`config.mk`:
```
export PLATFORM = ihp-sg13g2
export DESIGN_NAME = ddr_burst_writer_flat
export DESIGN_NICKNAME = d
export VERILOG_FILES = /design/src/rtl/ddr_burst_writer_if.sv /design/src/rtl/ddr_burst_writer.sv /design/src/flat_wrapper.sv
export SDC_FILE = /design/constraint.sdc
export NUM_CORES = 1
export LEC_CHECK = 0
export ABC_AREA = 1
export CAP_MARGIN = 40
export CORE_UTILIZATION = 45
export CTS_CLUSTER_SIZE = 7
export DETAILED_ROUTE_END_ITERATION = 16
export DONT_BUFFER_PORTS = 1
export GPL_TIMING_DRIVEN = 1
export PLACE_DENSITY_LB_ADDON = 0.08
export SYNTH_ARGS = -nofsm -noshare
export SYNTH_HDL_FRONTEND = slang
export SYNTH_SLANG_ARGS = --single-unit
export TNS_END_PERCENT = 10
```
`constraint.sdc`:
```
create_clock -name clk -period 9.4 [get_ports clk]
set_input_delay 2.82 -clock clk [delete_from_list [all_inputs] [get_ports clk]]
set_output_delay 2.82 -clock clk [all_outputs]
set_load 0.01 [all_outputs]
```
`src/rtl/ddr_burst_writer_if.sv`:
```
// Bus bundle between ddr_burst_writer, its source FIFO and the MIG app/wdf port.
// master: FIFO read side + app/wdf command and data outputs; slave: the other end.
interface ddr_burst_writer_if #(
    parameter int pADDR_WIDTH = 30
);
    logic                   fifo_rd;
    logic [63:0]            fifo_dout;
    logic                   fifo_empty;
    logic                   app_en;
    logic [2:0]             app_cmd;
    logic [pADDR_WIDTH-1:0] app_addr;
    logic                   app_rdy;
    logic                   app_wdf_wren;
    logic [63:0]            app_wdf_data;
    logic                   app_wdf_end;
    logic                   app_wdf_rdy;

    modport master (
        output fifo_rd,
        input  fifo_dout,
        input  fifo_empty,
        output app_en,
        output app_cmd,
        output app_addr,
        input  app_rdy,
        output app_wdf_wren,
        output app_wdf_data,
        output app_wdf_end,
        input  app_wdf_rdy
    );

    modport slave (
        input  fifo_rd,
        output fifo_dout,
        output fifo_empty,
        input  app_en,
        input  app_cmd,
        input  app_addr,
        output app_rdy,
        input  app_wdf_wren,
        input  app_wdf_data,
        input  app_wdf_end,
        output app_wdf_rdy
    );
endinterface

```
`src/rtl/ddr_burst_writer.sv`:
```
// Drains the 64-bit pre-DDR FIFO into pBURST_LEN-beat MIG write bursts.
// Ports: clk, reset, enabled, capture_start, capture_done_in, io (bus),
// write_done, ddr_full, words_written.
module ddr_burst_writer #(
    parameter int     pADDR_WIDTH = 30,
    parameter int     pBURST_LEN  = 8,
    parameter longint pMAX_ADDR   = 64'd1073741823
) (
    input  logic                clk,
    input  logic                reset,
    input  logic                enabled,
    input  logic                capture_start,
    input  logic                capture_done_in,
    ddr_burst_writer_if.master  io,
    output logic                write_done,
    output logic                ddr_full,
    output logic [31:0]         words_written
);
    localparam int BW = $clog2(pBURST_LEN);
    localparam int CW = BW + 1;
    localparam int BURST_BYTES = pBURST_LEN * 8;
    localparam logic [BW-1:0] LAST = BW'(pBURST_LEN - 1);
    localparam logic [CW-1:0] FULL_CNT = CW'(pBURST_LEN);

    typedef enum logic [2:0] {
        S_IDLE, S_FILL, S_CMD, S_DATA, S_FULL, S_DONE
    } state_t;

    state_t                 state;
    logic [pADDR_WIDTH-1:0] addr;
    logic [CW-1:0]          fill_cnt;
    logic [BW-1:0]          beat;
    logic                   rd_inflight;
    logic                   done_pending;
    logic                   restart_pending;
    logic [63:0]            bq [pBURST_LEN];
    logic                   last_acc;
    logic                   restart_now;
    logic                   no_room;

    assign io.app_cmd = 3'b000;

    // Slots past fill_cnt belong to a padded final burst.
    function automatic logic [63:0] beat_word(input logic [CW-1:0] idx);
        return (idx < fill_cnt) ? bq[idx[BW-1:0]] : 64'h0;
    endfunction

    always_comb begin
        io.fifo_rd = 1'b0;
        if (enabled && !io.fifo_empty) begin
            if (state == S_FILL)
                io.fifo_rd = (fill_cnt + CW'(rd_inflight)) < FULL_CNT;
            else if (state == S_FULL)
                io.fifo_rd = 1'b1;
        end
    end

    assign last_acc = (state == S_DATA) && io.app_wdf_wren &&
                      io.app_wdf_rdy && (beat == LAST);

    // Would the burst after the one just finishing overrun the space?
    assign no_room = (64'(addr) + 64'(2 * BURST_BYTES) - 64'd1) >
                     64'(pMAX_ADDR);

    always_comb begin
        restart_now = 1'b0;
        unique case (state)
            S_IDLE:                 restart_now = enabled && capture_start;
            S_FILL, S_FULL, S_DONE: restart_now = capture_start;
            S_DATA:                 restart_now = last_acc &&
                                        (restart_pending || capture_start);
            default:                restart_now = 1'b0;
        endcase
    end

    // Data buffer needs no reset; fill_cnt qualifies every slot.
    always_ff @(posedge clk) begin
        if (state == S_FILL && rd_inflight)
            bq[fill_cnt[BW-1:0]] <= io.fifo_dout;
    end

    always_ff @(posedge clk or posedge reset) begin
        if (reset) begin
            state           <= S_IDLE;
            addr            <= '0;
            fill_cnt        <= '0;
            beat            <= '0;
            rd_inflight     <= 1'b0;
            done_pending    <= 1'b0;
            restart_pending <= 1'b0;
            write_done      <= 1'b0;
            ddr_full        <= 1'b0;
            words_written   <= '0;
            io.app_en       <= 1'b0;
            io.app_addr     <= '0;
            io.app_wdf_wren <= 1'b0;
            io.app_wdf_data <= '0;
            io.app_wdf_end  <= 1'b0;
        end else begin
            if (state != S_IDLE && capture_done_in)
                done_pending <= 1'b1;
            if (capture_start && (state == S_CMD || state == S_DATA))
                restart_pending <= 1'b1;
            rd_inflight <= io.fifo_rd && (state == S_FILL);
            write_done  <= 1'b0;

            unique case (state)
                S_IDLE: begin
                end
                S_FILL: begin
                    if (rd_inflight) begin
                        fill_cnt <= fill_cnt + CW'(1);
                        if (words_written != 32'hFFFF_FFFF)
                            words_written <= words_written + 32'd1;
                    end
                    if (fill_cnt == FULL_CNT) begin
                        state       <= S_CMD;
                        io.app_en   <= 1'b1;
                        io.app_addr <= addr;
                    end else if (done_pending && io.fifo_empty &&
                                 !rd_inflight) begin
                        if (fill_cnt != '0) begin
                            state       <= S_CMD;
                            io.app_en   <= 1'b1;
                            io.app_addr <= addr;
                        end else begin
                            state        <= S_DONE;
                            write_done   <= 1'b1;
                            done_pending <= 1'b0;
                        end
                    end
                end
                S_CMD: begin
                    if (io.app_rdy) begin
                        io.app_en       <= 1'b0;
                        state           <= S_DATA;
                        beat            <= '0;
                        io.app_wdf_wren <= 1'b1;
                        io.app_wdf_data <= beat_word('0);
                        io.app_wdf_end  <= 1'b0;
                    end
                end
                S_DATA: begin
                    if (io.app_wdf_rdy) begin
                        if (beat == LAST) begin
                            io.app_wdf_wren <= 1'b0;
                            io.app_wdf_end  <= 1'b0;
                            addr     <= addr + pADDR_WIDTH'(BURST_BYTES);
                            fill_cnt <= '0;
                            if (no_room) begin
                                state    <= S_FULL;
                                ddr_full <= 1'b1;
                            end else begin
                                state <= S_FILL;
                            end
                        end else begin
                            beat            <= beat + BW'(1);
                            io.app_wdf_data <= beat_word(CW'(beat) + CW'(1));
                            io.app_wdf_end  <= (beat + BW'(1)) == LAST;
                        end
                    end
                end
                S_FULL: begin
                    if (done_pending) begin
                        state        <= S_DONE;
                        write_done   <= 1'b1;
                        done_pending <= 1'b0;
                    end
                end
                S_DONE: begin
                    state <= S_IDLE;
                end
                default: begin
                    state <= S_IDLE;
                end
            endcase

            // Restart wins over the normal transition; a word still
            // returning from the FIFO is dropped with rd_inflight.
            if (restart_now) begin
                state           <= S_FILL;
                addr            <= '0;
                fill_cnt        <= '0;
                rd_inflight     <= 1'b0;
                words_written   <= '0;
                ddr_full        <= 1'b0;
                done_pending    <= 1'b0;
                restart_pending <= 1'b0;
                write_done      <= 1'b0;
                io.app_en       <= 1'b0;
                io.app_wdf_wren <= 1'b0;
                io.app_wdf_end  <= 1'b0;
            end

            if (!enabled) begin
                state           <= S_IDLE;
                rd_inflight     <= 1'b0;
                done_pending    <= 1'b0;
                restart_pending <= 1'b0;
                write_done      <= 1'b0;
                io.app_en       <= 1'b0;
                io.app_wdf_wren <= 1'b0;
                io.app_wdf_end  <= 1'b0;
            end
        end
    end
endmodule
```
`src/flat_wrapper.sv`:
```
// flat-port wrapper written by rule: the top's interface ports become plain ports
module ddr_burst_writer_flat 
#(
    parameter int     pADDR_WIDTH = 30,
    parameter int     pBURST_LEN  = 8,
    parameter longint pMAX_ADDR   = 64'd1073741823
)
  (clk, reset, enabled, capture_start, capture_done_in, write_done, ddr_full, words_written, io_fifo_rd, io_fifo_dout, io_fifo_empty, io_app_en, io_app_cmd, io_app_addr, io_app_rdy, io_app_wdf_wren, io_app_wdf_data, io_app_wdf_end, io_app_wdf_rdy);
  ddr_burst_writer_if #(.pADDR_WIDTH(pADDR_WIDTH)) io_i ();
  input  logic clk;
  input  logic reset;
  input  logic enabled;
  input  logic capture_start;
  input  logic capture_done_in;
  output logic write_done;
  output logic ddr_full;
  output logic [31:0] words_written;
  output wire logic [$bits(io_i.fifo_rd)-1:0] io_fifo_rd;
  input wire logic [$bits(io_i.fifo_dout)-1:0] io_fifo_dout;
  input wire logic [$bits(io_i.fifo_empty)-1:0] io_fifo_empty;
  output wire logic [$bits(io_i.app_en)-1:0] io_app_en;
  output wire logic [$bits(io_i.app_cmd)-1:0] io_app_cmd;
  output wire logic [$bits(io_i.app_addr)-1:0] io_app_addr;
  input wire logic [$bits(io_i.app_rdy)-1:0] io_app_rdy;
  output wire logic [$bits(io_i.app_wdf_wren)-1:0] io_app_wdf_wren;
  output wire logic [$bits(io_i.app_wdf_data)-1:0] io_app_wdf_data;
  output wire logic [$bits(io_i.app_wdf_end)-1:0] io_app_wdf_end;
  input wire logic [$bits(io_i.app_wdf_rdy)-1:0] io_app_wdf_rdy;
  assign io_fifo_rd = io_i.fifo_rd;
  assign io_i.fifo_dout = io_fifo_dout;
  assign io_i.fifo_empty = io_fifo_empty;
  assign io_app_en = io_i.app_en;
  assign io_app_cmd = io_i.app_cmd;
  assign io_app_addr = io_i.app_addr;
  assign io_i.app_rdy = io_app_rdy;
  assign io_app_wdf_wren = io_i.app_wdf_wren;
  assign io_app_wdf_data = io_i.app_wdf_data;
  assign io_app_wdf_end = io_i.app_wdf_end;
  assign io_i.app_wdf_rdy = io_app_wdf_rdy;
  ddr_burst_writer #(.pADDR_WIDTH(pADDR_WIDTH), .pBURST_LEN(pBURST_LEN), .pMAX_ADDR(pMAX_ADDR)) u_core (.clk(clk), .reset(reset), .enabled(enabled), .capture_start(capture_start), .capture_done_in(capture_done_in), .io(io_i), .write_done(write_done), .ddr_full(ddr_full), .words_written(words_written));
endmodule
```
`ihp-sg13g2_excerpts/config.mk`:
```
# From ihp-sg13g2/config.mk (excerpt)
# A value set with ?= is a default, which the design's own settings replace.
export DONT_USE_CELLS += \
sg13g2_lgcp_1 \
sg13g2_sighold \
sg13g2_slgcp_1 \
sg13g2_dfrbp_2
export IO_PLACER_V ?= Metal2
export IO_PLACER_H ?= Metal3
export MIN_ROUTING_LAYER    ?= Metal2
export MAX_ROUTING_LAYER    ?= Metal5
```
`ihp-sg13g2_excerpts/tech.lef`:
```
# From ihp-sg13g2/lef/sg13g2_tech.lef (excerpt)
LAYER Metal1
  TYPE ROUTING ;
  DIRECTION HORIZONTAL ;
  PITCH 0.42 ;
  WIDTH 0.16 ;
END Metal1
LAYER Metal2
  TYPE ROUTING ;
  DIRECTION VERTICAL ;
  PITCH 0.48 ;
  WIDTH 0.20 ;
END Metal2
LAYER Metal3
  TYPE ROUTING ;
  DIRECTION HORIZONTAL ;
  PITCH 0.42 ;
  WIDTH 0.20 ;
END Metal3
LAYER Metal4
  TYPE ROUTING ;
  DIRECTION VERTICAL ;
  PITCH 0.48 ;
  WIDTH 0.20 ;
END Metal4
LAYER Metal5
  TYPE ROUTING ;
  DIRECTION HORIZONTAL ;
  PITCH 0.42 ;
  WIDTH 0.20 ;
END Metal5
# From ihp-sg13g2/lef/sg13g2_stdcell.lef (excerpt)
SITE CoreSite
  CLASS CORE ;
  SIZE 0.48 BY 3.78 ;
END CoreSite
```
`ihp-sg13g2_excerpts/setRC.tcl`:
```
# From ihp-sg13g2/setRC.tcl (excerpt)
# kohm/um and pF/um, for estimates until the routed wires are extracted.
set_layer_rc -layer Metal2 -resistance 2.53519E-03 -capacitance 1.69121E-04
set_layer_rc -layer Metal3 -resistance 1.54329E-03 -capacitance 1.82832E-04
set_layer_rc -layer Metal4 -resistance 6.31424E-04 -capacitance 1.66454E-04
set_layer_rc -layer Metal5 -resistance 6.84051E-04 -capacitance 8.57431E-05
set_wire_rc -signal -resistance 2.07259E-03 -capacitance 1.73072E-04
set_wire_rc -clock -resistance 2.48603E-03 -capacitance 1.44812E-04
```
`ihp-sg13g2_excerpts/cells.lib`:
```
/* Excerpt of the cell library that the flow read, with its values unchanged. It holds, for a
   selection of cell families, the type with the most instances after synthesis. Some cells of the
   worst setup path after layout are included. Some of that path's arcs have their delay table, in
   full. The other tables are samples, cut to their first index points. Other cells, attributes and
   tables are omitted. */
/* ihp-sg13g2/lib/sg13g2_stdcell_typ_1p20V_25C.lib */
library (sg13g2_stdcell_typ_1p20V_25C) {
  delay_model : table_lookup;
  capacitive_load_unit (1,pf);
  leakage_power_unit : "1pW";
  time_unit : "1ns";
  voltage_unit : "1V";
  nom_temperature : 25;
  nom_voltage : 1.2;
  operating_conditions (sg13g2_stdcell_typ_1p20V_25C) {
    process : 1;
    temperature : 25;
    voltage : 1.2;
  }
  lu_table_template (TIMING_DELAY_7x7ds1) {
    variable_1 : input_net_transition;
    variable_2 : total_output_net_capacitance;
  }
  power_lut_template (passive_POWER_7x1ds1) {
    variable_1 : input_transition_time;
  }
  cell (sg13g2_buf_1) {
    area : 7.2576;
    cell_leakage_power : 110.317;
    pin (X) {
      direction : "output";
      function : "A";
      max_capacitance : 0.3;
    }
    pin (A) {
      direction : "input";
      capacitance : 0.00226339;
      rise_capacitance : 0.00229273;
      fall_capacitance : 0.00223405;
    }
  }
  cell (sg13g2_dfrbpq_1) {
    area : 48.9888;
    cell_leakage_power : 510.516;
    pin (Q) {
      direction : "output";
      function : "IQ";
      max_capacitance : 0.3;
    }
    pin (CLK) {
      direction : "input";
      capacitance : 0.00276968;
      rise_capacitance : 0.00296935;
      fall_capacitance : 0.00253673;
      internal_power () {
        rise_power (passive_POWER_7x1ds1) {
          index_1 ("0.0186, 0.0966, 0.174");
          values ( \
            "0.0110468, 0.0106605, 0.0106869" \
          );
        }
      }
    }
    pin (D) {
      direction : "input";
      capacitance : 0.00141962;
      rise_capacitance : 0.00140953;
      fall_capacitance : 0.00142972;
    }
    pin (RESET_B) {
      direction : "input";
      capacitance : 0.00508666;
      rise_capacitance : 0.00509659;
      fall_capacitance : 0.00507838;
    }
    ff (IQ,IQN) {
      clear : "RESET_B'";
      clocked_on : "CLK";
      next_state : "D";
    }
  }
  cell (sg13g2_inv_1) {
    area : 5.4432;
    pin (Y) {
      direction : "output";
      function : "!(A)";
      max_capacitance : 0.3;
      timing () {
        related_pin : "A";
        timing_sense : negative_unate;
        timing_type : combinational;
        cell_fall (TIMING_DELAY_7x7ds1) {
          index_1 ("0.0186, 0.0966, 0.174, 0.3294, 0.6408, 1.263, 2.5074");
          index_2 ("0.001, 0.0234, 0.039, 0.0648, 0.108, 0.18, 0.3");
          values ( \
            "0.0198838, 0.0721482, 0.106608, 0.163526, 0.258838, 0.417664, 0.68239", \
            "0.0396842, 0.11785, 0.155482, 0.21366, 0.309006, 0.467732, 0.732414", \
            "0.0504068, 0.151895, 0.196172, 0.259858, 0.357974, 0.517016, 0.781368", \
            "0.0639681, 0.20284, 0.259958, 0.33725, 0.447722, 0.613551, 0.87889", \
            "0.0825663, 0.278092, 0.355484, 0.457674, 0.59548, 0.788178, 1.07181", \
            "0.10692, 0.382434, 0.493138, 0.633677, 0.820791, 1.06594, 1.40599", \
            "0.138582, 0.518518, 0.678865, 0.883179, 1.1421, 1.4823, 1.92415" \
          );
        }
      }
    }
    pin (A) {
      direction : "input";
      capacitance : 0.00286745;
      rise_capacitance : 0.0029192;
      fall_capacitance : 0.00281571;
    }
  }
  cell (sg13g2_nand2_1) {
    area : 7.2576;
    cell_leakage_power : 81.2456;
    pin (Y) {
      direction : "output";
      function : "!(A*B)";
      max_capacitance : 0.3;
    }
    pin (A) {
      direction : "input";
      capacitance : 0.00288593;
      rise_capacitance : 0.00292764;
      fall_capacitance : 0.00284422;
    }
    pin (B) {
      direction : "input";
      capacitance : 0.00297812;
      rise_capacitance : 0.00309603;
      fall_capacitance : 0.0028602;
    }
  }
  cell (sg13g2_nor3_1) {
    area : 9.072;
    pin (Y) {
      direction : "output";
      function : "!(A+B+C)";
      max_capacitance : 0.3;
      timing () {
        related_pin : "A";
        timing_sense : negative_unate;
        timing_type : combinational;
        cell_rise (TIMING_DELAY_7x7ds1) {
          index_1 ("0.0186, 0.0966, 0.174, 0.3294, 0.6408, 1.263, 2.5074");
          index_2 ("0.001, 0.0234, 0.039, 0.0648, 0.108, 0.18, 0.3");
          values ( \
            "0.0767666, 0.275602, 0.412142, 0.637529, 1.01487, 1.64369, 2.69153", \
            "0.10234, 0.302984, 0.439952, 0.666129, 1.04405, 1.67329, 2.72087", \
            "0.117871, 0.324683, 0.461865, 0.68812, 1.06613, 1.6956, 2.74491", \
            "0.138629, 0.36402, 0.503558, 0.730314, 1.10864, 1.73853, 2.78774", \
            "0.162883, 0.429912, 0.579687, 0.813857, 1.19485, 1.82446, 2.87327", \
            "0.189889, 0.530382, 0.701577, 0.958264, 1.3575, 1.99605, 3.04455", \
            "0.23146, 0.67351, 0.885641, 1.18532, 1.63072, 2.31122, 3.38852" \
          );
        }
      }
    }
    pin (A) {
      direction : "input";
      capacitance : 0.00301098;
      rise_capacitance : 0.00297013;
      fall_capacitance : 0.00305182;
    }
    pin (B) {
      direction : "input";
      capacitance : 0.00302226;
      rise_capacitance : 0.00301265;
      fall_capacitance : 0.00303188;
    }
    pin (C) {
      direction : "input";
      capacitance : 0.00289876;
      rise_capacitance : 0.00297618;
      fall_capacitance : 0.00282134;
    }
  }
  cell (sg13g2_o21ai_1) {
    area : 9.072;
    cell_leakage_power : 126.64;
    pin (Y) {
      direction : "output";
      function : "!((A1+A2)*B1)";
      max_capacitance : 0.3;
    }
    pin (A1) {
      direction : "input";
      capacitance : 0.00337155;
      rise_capacitance : 0.00346418;
      fall_capacitance : 0.00327892;
    }
    pin (A2) {
      direction : "input";
      capacitance : 0.0033406;
      rise_capacitance : 0.00352754;
      fall_capacitance : 0.00315366;
    }
    pin (B1) {
      direction : "input";
      capacitance : 0.00320963;
      rise_capacitance : 0.00329962;
      fall_capacitance : 0.00311964;
    }
  }
}
```
* After elaboration in Yosys (flattened, before gate mapping) *
Memory sizes are Yosys's and may differ from the RTL's.
Index checks and enable logic that the tools add are counted.

word-level totals
  output and inout port bits = 135
  memories kept = 1
  logic and storage cells = 180
  register bits = 174
  RAM bits = 512

memory list
  name       words  bits a word  rd ports  clocked after Yosys merged registers in  write ports  RTL line                RTL
  u_core.bq  8      64           2         0                                        1            ddr_burst_writer.sv:36  logic [63:0] bq [pBURST_LEN];

operators by class
  $add $sub $neg = 8
  equality and inequality tests = 25
  reduce and logical (&&, ||, !) cells = 41
  order comparisons = 4
  mux-type cells = 86

operator list
  operator                                               count
  2-to-1 mux 64 bit                                      5
  2-to-1 mux 30 bit                                      7
  2-to-1 mux 32 bit                                      4
  case mux 64 bit (2 select lines)                       1
  > comparator 64 x 30 -> 1 bit (second input constant)  1
  subtractor 64 x 1 -> 64 bit (second input constant)    1
  2-to-1 mux 1 bit                                       43
  2-to-1 mux 3 bit                                       13
  adder 32 x 1 -> 32 bit (second input constant)         1
  != test 32 bit (second input constant)                 1
  adder 30 x 8 -> 31 bit (second input constant)         1
  adder 30 x 7 -> 30 bit (second input constant)         1
  AND reduction 4 bit                                    5
  nonzero test 2 bit                                     10
  2-to-1 mux 4 bit                                       4
  case mux 3 bit (5 select lines)                        1
  equality test 3 bit (second input constant)            4
  logical AND 1 bit                                      12
  != test 4 x 3 -> 1 bit (second input constant)         3
  AND reduction 3 bit                                    4
  != test 5 x 4 -> 1 bit (second input constant)         2
  case mux 1 bit (2 select lines)                        5
  != test 3 x 2 -> 1 bit (second input constant)         3
  != test 4 x 1 -> 1 bit (second input constant)         2
  23 further kinds                                       30

* Depth between registers and ports, before layout *
  depth in word-level cells = 9
  gate-level depth with buffers = 25
  gate-level depth less buffers = 17

* Least setup slack after synthesis *
No wires, ideal clock.

  path type = input to output
  start point = input port enabled
  end point = output port io_fifo_rd
  stages = 3
  path buffers = 1
  path slack = 3.431 ns
  data arrival time = 3.149 ns
  cell sequence = buf_1 > inv_1 > nor3_1

on the way
  cells in the longest elaborated chain, start to end = 2

RTL lines
  what                RTL line                RTL
  start: declaration  flat_wrapper.sv:12      input logic enabled;
  logical AND 1 bit   ddr_burst_writer.sv:50  if (enabled && !io.fifo_empty) begin
  2-to-1 mux 1 bit    ddr_burst_writer.sv:50
  end: declaration    flat_wrapper.sv:18      output wire logic [$bits(io_i.fifo_rd)-1:0] io_fifo_rd;

No other way between the ends.

* Worst setup path in the final report *
Same ends and word-level chain as after synthesis.

* Cells and area after synthesis, for the excerpt's cell types *
cells by type
  cell                           count  area (sq um)
  nand2_1                        688    4,993.2
  dfrbpq_1                       674    33,018.5
  o21ai_1                        574    5,207.3
  buf_1                          277    2,010.4
  inv_1                          157    854.6
  nor3_1                         29     263.1
  types not in the excerpt (23)  897    9,622.6
  all cells                      3,296  55,969.6

* Worst setup path after layout, arc by arc *
With extracted wires. A load is pins plus wire; the timer also models wire resistance, so a delay can differ from the table's value at that load.

launch
  path type = input to output
  input arrival = 2.8200 ns

arc by arc
  cell    timing arc  edges         wire delay to the input (ns)  slew at the input (ns)  fanout  output load (pF)  cell delay (ns)
  inv_1   A -> Y      rise -> fall  0.0015                        0.0031                  3       0.0184            0.0523
  nor3_1  A -> Y      fall -> rise  0.0003                        0.0573                  2       0.0272            0.3223

end of the path
  data arrival time = 3.1974 ns
  required time = 6.5800 ns
  path slack = 3.3826 ns

==> results.py <==
metrics = {
    "final_layout": {
        "layout.nets": 4076,
        "layout.area.seq_mm2": 0.0330,
        "area_growth_pct": 17.9,
        "antenna_cells": 0,
        "multiInputGateArea_mm2": 0.0198,
        "fill_cells": 6743,
        "drive_above_1_share": 0.0366,
        "final_cell_mix": "688 x nand2_1, 674 x dfrbpq_1, 574 x o21ai_1",
        "final_common_cell": "nand2_1",
    },
    "floorplan": {
        "die_w_um": 388,
        "die_h_um": 388,
        "tapcell.inserted": 0,
        "floorplan.initialDensity": 0.457,
        "num_rows": 92,
        "coreArea_mm2": 0.123,
        "io_pins": 207,
        "fp.dieArea_mm2": 0.150,
    },
    "yosys": {
        "syn_area_mm2": 0.0560,
        "synthFlopType": "dfrbpq_1",
        "synth_top_area_frac": 0.590,
        "yosysSeqAreaShare": 0.590,
        "synth.area.top_cells": "dfrbpq_1 59%, o21ai_1 9.3%, nand2_1 8.9%, a22oi_1 4.2%, a21o_1 4.1%",
        "synthDistinctLibCells": 29,
        "ys_ff_latch": 674,
        "yosys_warnings": 1,
        "netlist_instances": 3296,
        "synth_top_cell_by_area": "dfrbpq_1",
        "avgSynthCellArea_um2": 17.0,
    },
    "route": {
        "via_per_inst": 6.23,
        "drtIter0Drc": 1231,
        "remaining_drc_errors": 0,
        "route.vias.total": 25000,
        "wirelength_mm": 119,
        "wl_per_cell_um": 29.5,
        "dr.pass1.iters": 5,
        "ant_nets": 0,
    },
    "power_and_ir_drop": {
        "pwr-share-seq": 0.497,
        "switchingPower_w": 0.00193,
        "vdd_drop_max_uv": 3150,
        "power.share.clock": 0.352,
        "internal-power_w": 0.00638,
        "power_w": 0.00831,
        "p_comb_frac": 0.151,
        "power.leakage_nw": 3970,
        "swShare": 0.232,
        "power_density_mw_per_mm2": 126,
    },
    "global_routing": {
        "antenna_found_initial": 0,
        "grtUsageTotal": 0.101,
        "grt_pass1_vias": 25700,
        "gr-total-overflow": 0,
        "grt_max_degree": 17,
        "grt_pass1_wl_mm": 181,
    },
    "clocking": {
        "cts_buffer_depth": 3,
        "htree_levels": 4,
        "clk_transition_reported_paths_ps": 20,
        "cts_tree": "built",
        "insertion_delay_ps": 350,
        "cts_buffers": 114,
        "cts.sinks": 674,
        "postCtsHoldBufs": 0,
        "post_cts_resized": 0,
        "cts_root_buf": "buf_16",
        "post-cts-setup-buffers": 0,
    },
    "sta": {
        "skew_ps": 9.64,
        "drv_fanout": 1,
        "fmax_ghz": 0.166,
        "rsz0062_at_grt": "false",
        "post-route-period-util": 0.640,
        "tns_ps": 0,
        "setup_ws_ps": 3380,
        "max-slew-margin-rel": 0.686,
        "slew_viol_final": 0,
        "tightest_slew_ps": 786,
        "setup_viol": 0,
        "finalCriticalPeriod_ps": 6020,
        "hold_viol_final": 0,
    },
    "worst_setup_path": {
        "path_class": "in -> out",
        "cpPeakStageDelay_ps": 320,
        "crit_fanout": 5,
        "worst-r2r-setup-slack_ps": 5310,
        "critical_path_required_ps": 6580,
        "cp.depth": 2,
        "end_kind": "primary output",
        "startpoint": "enabled",
        "cpMaxStageDelayCell": "nor3_1",
        "rr_startpoint": "u_core.words_written[0]$_DFFE_PP0P_",
        "crit_buf_inv": 1,
        "reg2reg_to": "u_core.words_written[23]$_DFFE_PP0P_",
        "worstRegToRegCells": 18,
        "path_cells": "inv_1 > nor3_1",
        "setup.worst_path.start_class": "input pin",
        "crit_path_end": "io_fifo_rd",
        "cpLargestDelayFamily": "simple AND/OR/NAND/NOR gates",
        "worstPathArrival_ps": 3200,
    },
    "place": {
        "gp_congestion": 0.482,
        "dp_slack_ps": 3370,
        "port_buffers": 0,
        "place_hpwl_mm": 89.3,
    },
    "worst_hold_path": {
        "holdCritPathClass": "reg -> reg",
    },
    "outcome": {
        "violations": "fanout limit",
        "outcome": "finished with violations",
    },
    "run": {
        "cap_violations": 0,
    },
}
per-stage QoR:
step	hold slack [ps]	util	std cells	cell area, µm²
after CTS	289	0.539	4018	66000
after detailed placement	281	0.490	3888	60100
after global placement	277	0.490	3888	60100
final	287	0.539	4018	66000
after floorplan	268	-	3815	59700
after global routing	293	0.539	4018	66000
area by class of cell:
class,count,share of cell area
Sequential cell,674,0.500
Multi-Input combinational cell,2171,0.300
Clock buffer,130,0.0894
Tie cell,521,0.0573
Timing Repair Buffer,365,0.0401
Inverter,157,0.0130
synth_stat cells, types with 2 or more instances:
cell and instances:
nor3_1 29, nor3_2 6, xor2_1 6, o21ai_1 574
a21oi_1 108, nand2_2 11, buf_1 277, mux2_1 4
a21o_1 179, a221oi_1 2, nand4_1 77, nor2b_1 6
and3_1 2, and2_1 3, dfrbpq_1 674, nor2_1 68
buf_16 3, a22oi_1 219, nand3_1 155, nand2b_1 7
nand2_1 688, xnor2_1 20, nor4_1 7, buf_2 4
inv_1 157, buf_4 7
layer usage:
metal	part of all wire	wire, µm	vias to the layer above	track usage
Metal1	-	-	12800	-
Metal2	0.51	60900	11800	0.234
Metal3	0.47	55600	388	0.174
Metal4	0.019	2250	2	0.000250
Metal5	0.000067	8	-	0
worst min path at each step:
| stage | from | endpoint | slack [ps] | cells after the start |
|---|---|---|---|---|
| 2_1_floorplan | u_core.bq[1][12]$_DFFE_PP_ | u_core.bq[1][12]$_DFFE_PP_ | 270 | 2 |
| 3_3_place_gp | u_core.bq[3][2]$_DFFE_PP_ | u_core.bq[3][2]$_DFFE_PP_ | 280 | 2 |
| 3_5_place_dp | u_core.bq[3][22]$_DFFE_PP_ | u_core.bq[3][22]$_DFFE_PP_ | 280 | 2 |
| 4_1_cts | u_core.bq[3][22]$_DFFE_PP_ | u_core.bq[3][22]$_DFFE_PP_ | 290 | 2 |
| 5_1_grt | u_core.bq[4][5]$_DFFE_PP_ | u_core.bq[4][5]$_DFFE_PP_ | 290 | 2 |
| 6_report | u_core.bq[6][13]$_DFFE_PP_ | u_core.bq[6][13]$_DFFE_PP_ | 290 | 2 |
power by group through the flow:
stage / clock network [W] / logic [W] / registers (W)
after floorplan: 0 / 0.000857 / 0.00409
after global placement: 0 / 0.00123 / 0.00417
after detailed placement: 0 / 0.00125 / 0.00417
after CTS: 0.00295 / 0.00125 / 0.00415
after global routing: 0.00305 / 0.00141 / 0.00416
final: 0.00293 / 0.00125 / 0.00413
cells by family after synthesis:
kind of cell	count (synthesis)	share of synthesized area
AOI/OAI and AO/OA	1082	0.194
xor gates and xnor gates	26	0.00674
buffers and inverters	449	0.0565
DFF	674	0.590
muxes	4	0.00130
other	2	0.000259
and+or+nand+nor	1059	0.151
worst reg2reg max path, delay by kind of cell (launching register included):
kind / cells / stage delay, ps
flip-flops: 1 / 280
AND/OR/NAND/NOR: 16 / 3270
buffers and inverters: 2 / 400
flip-flops by register name, indices dropped and copies added, names as in the netlist:
register and cells:
u_core.bq 512, u_core.state 3, u_core.restart_pending 1, u_core.rd_inflight 1, u_core.beat 3, u_core.fill_cnt 4
u_core.io.app_wdf_end 1, u_core.done_pending 1, u_core.addr 24, u_core.io.app_addr 24, u_core.write_done 1, u_core.io.app_en 1
u_core.io.app_wdf_data 64, u_core.io.app_wdf_wren 1, u_core.words_written 32, u_core.ddr_full 1
Power figures use the tool's default switching activity.
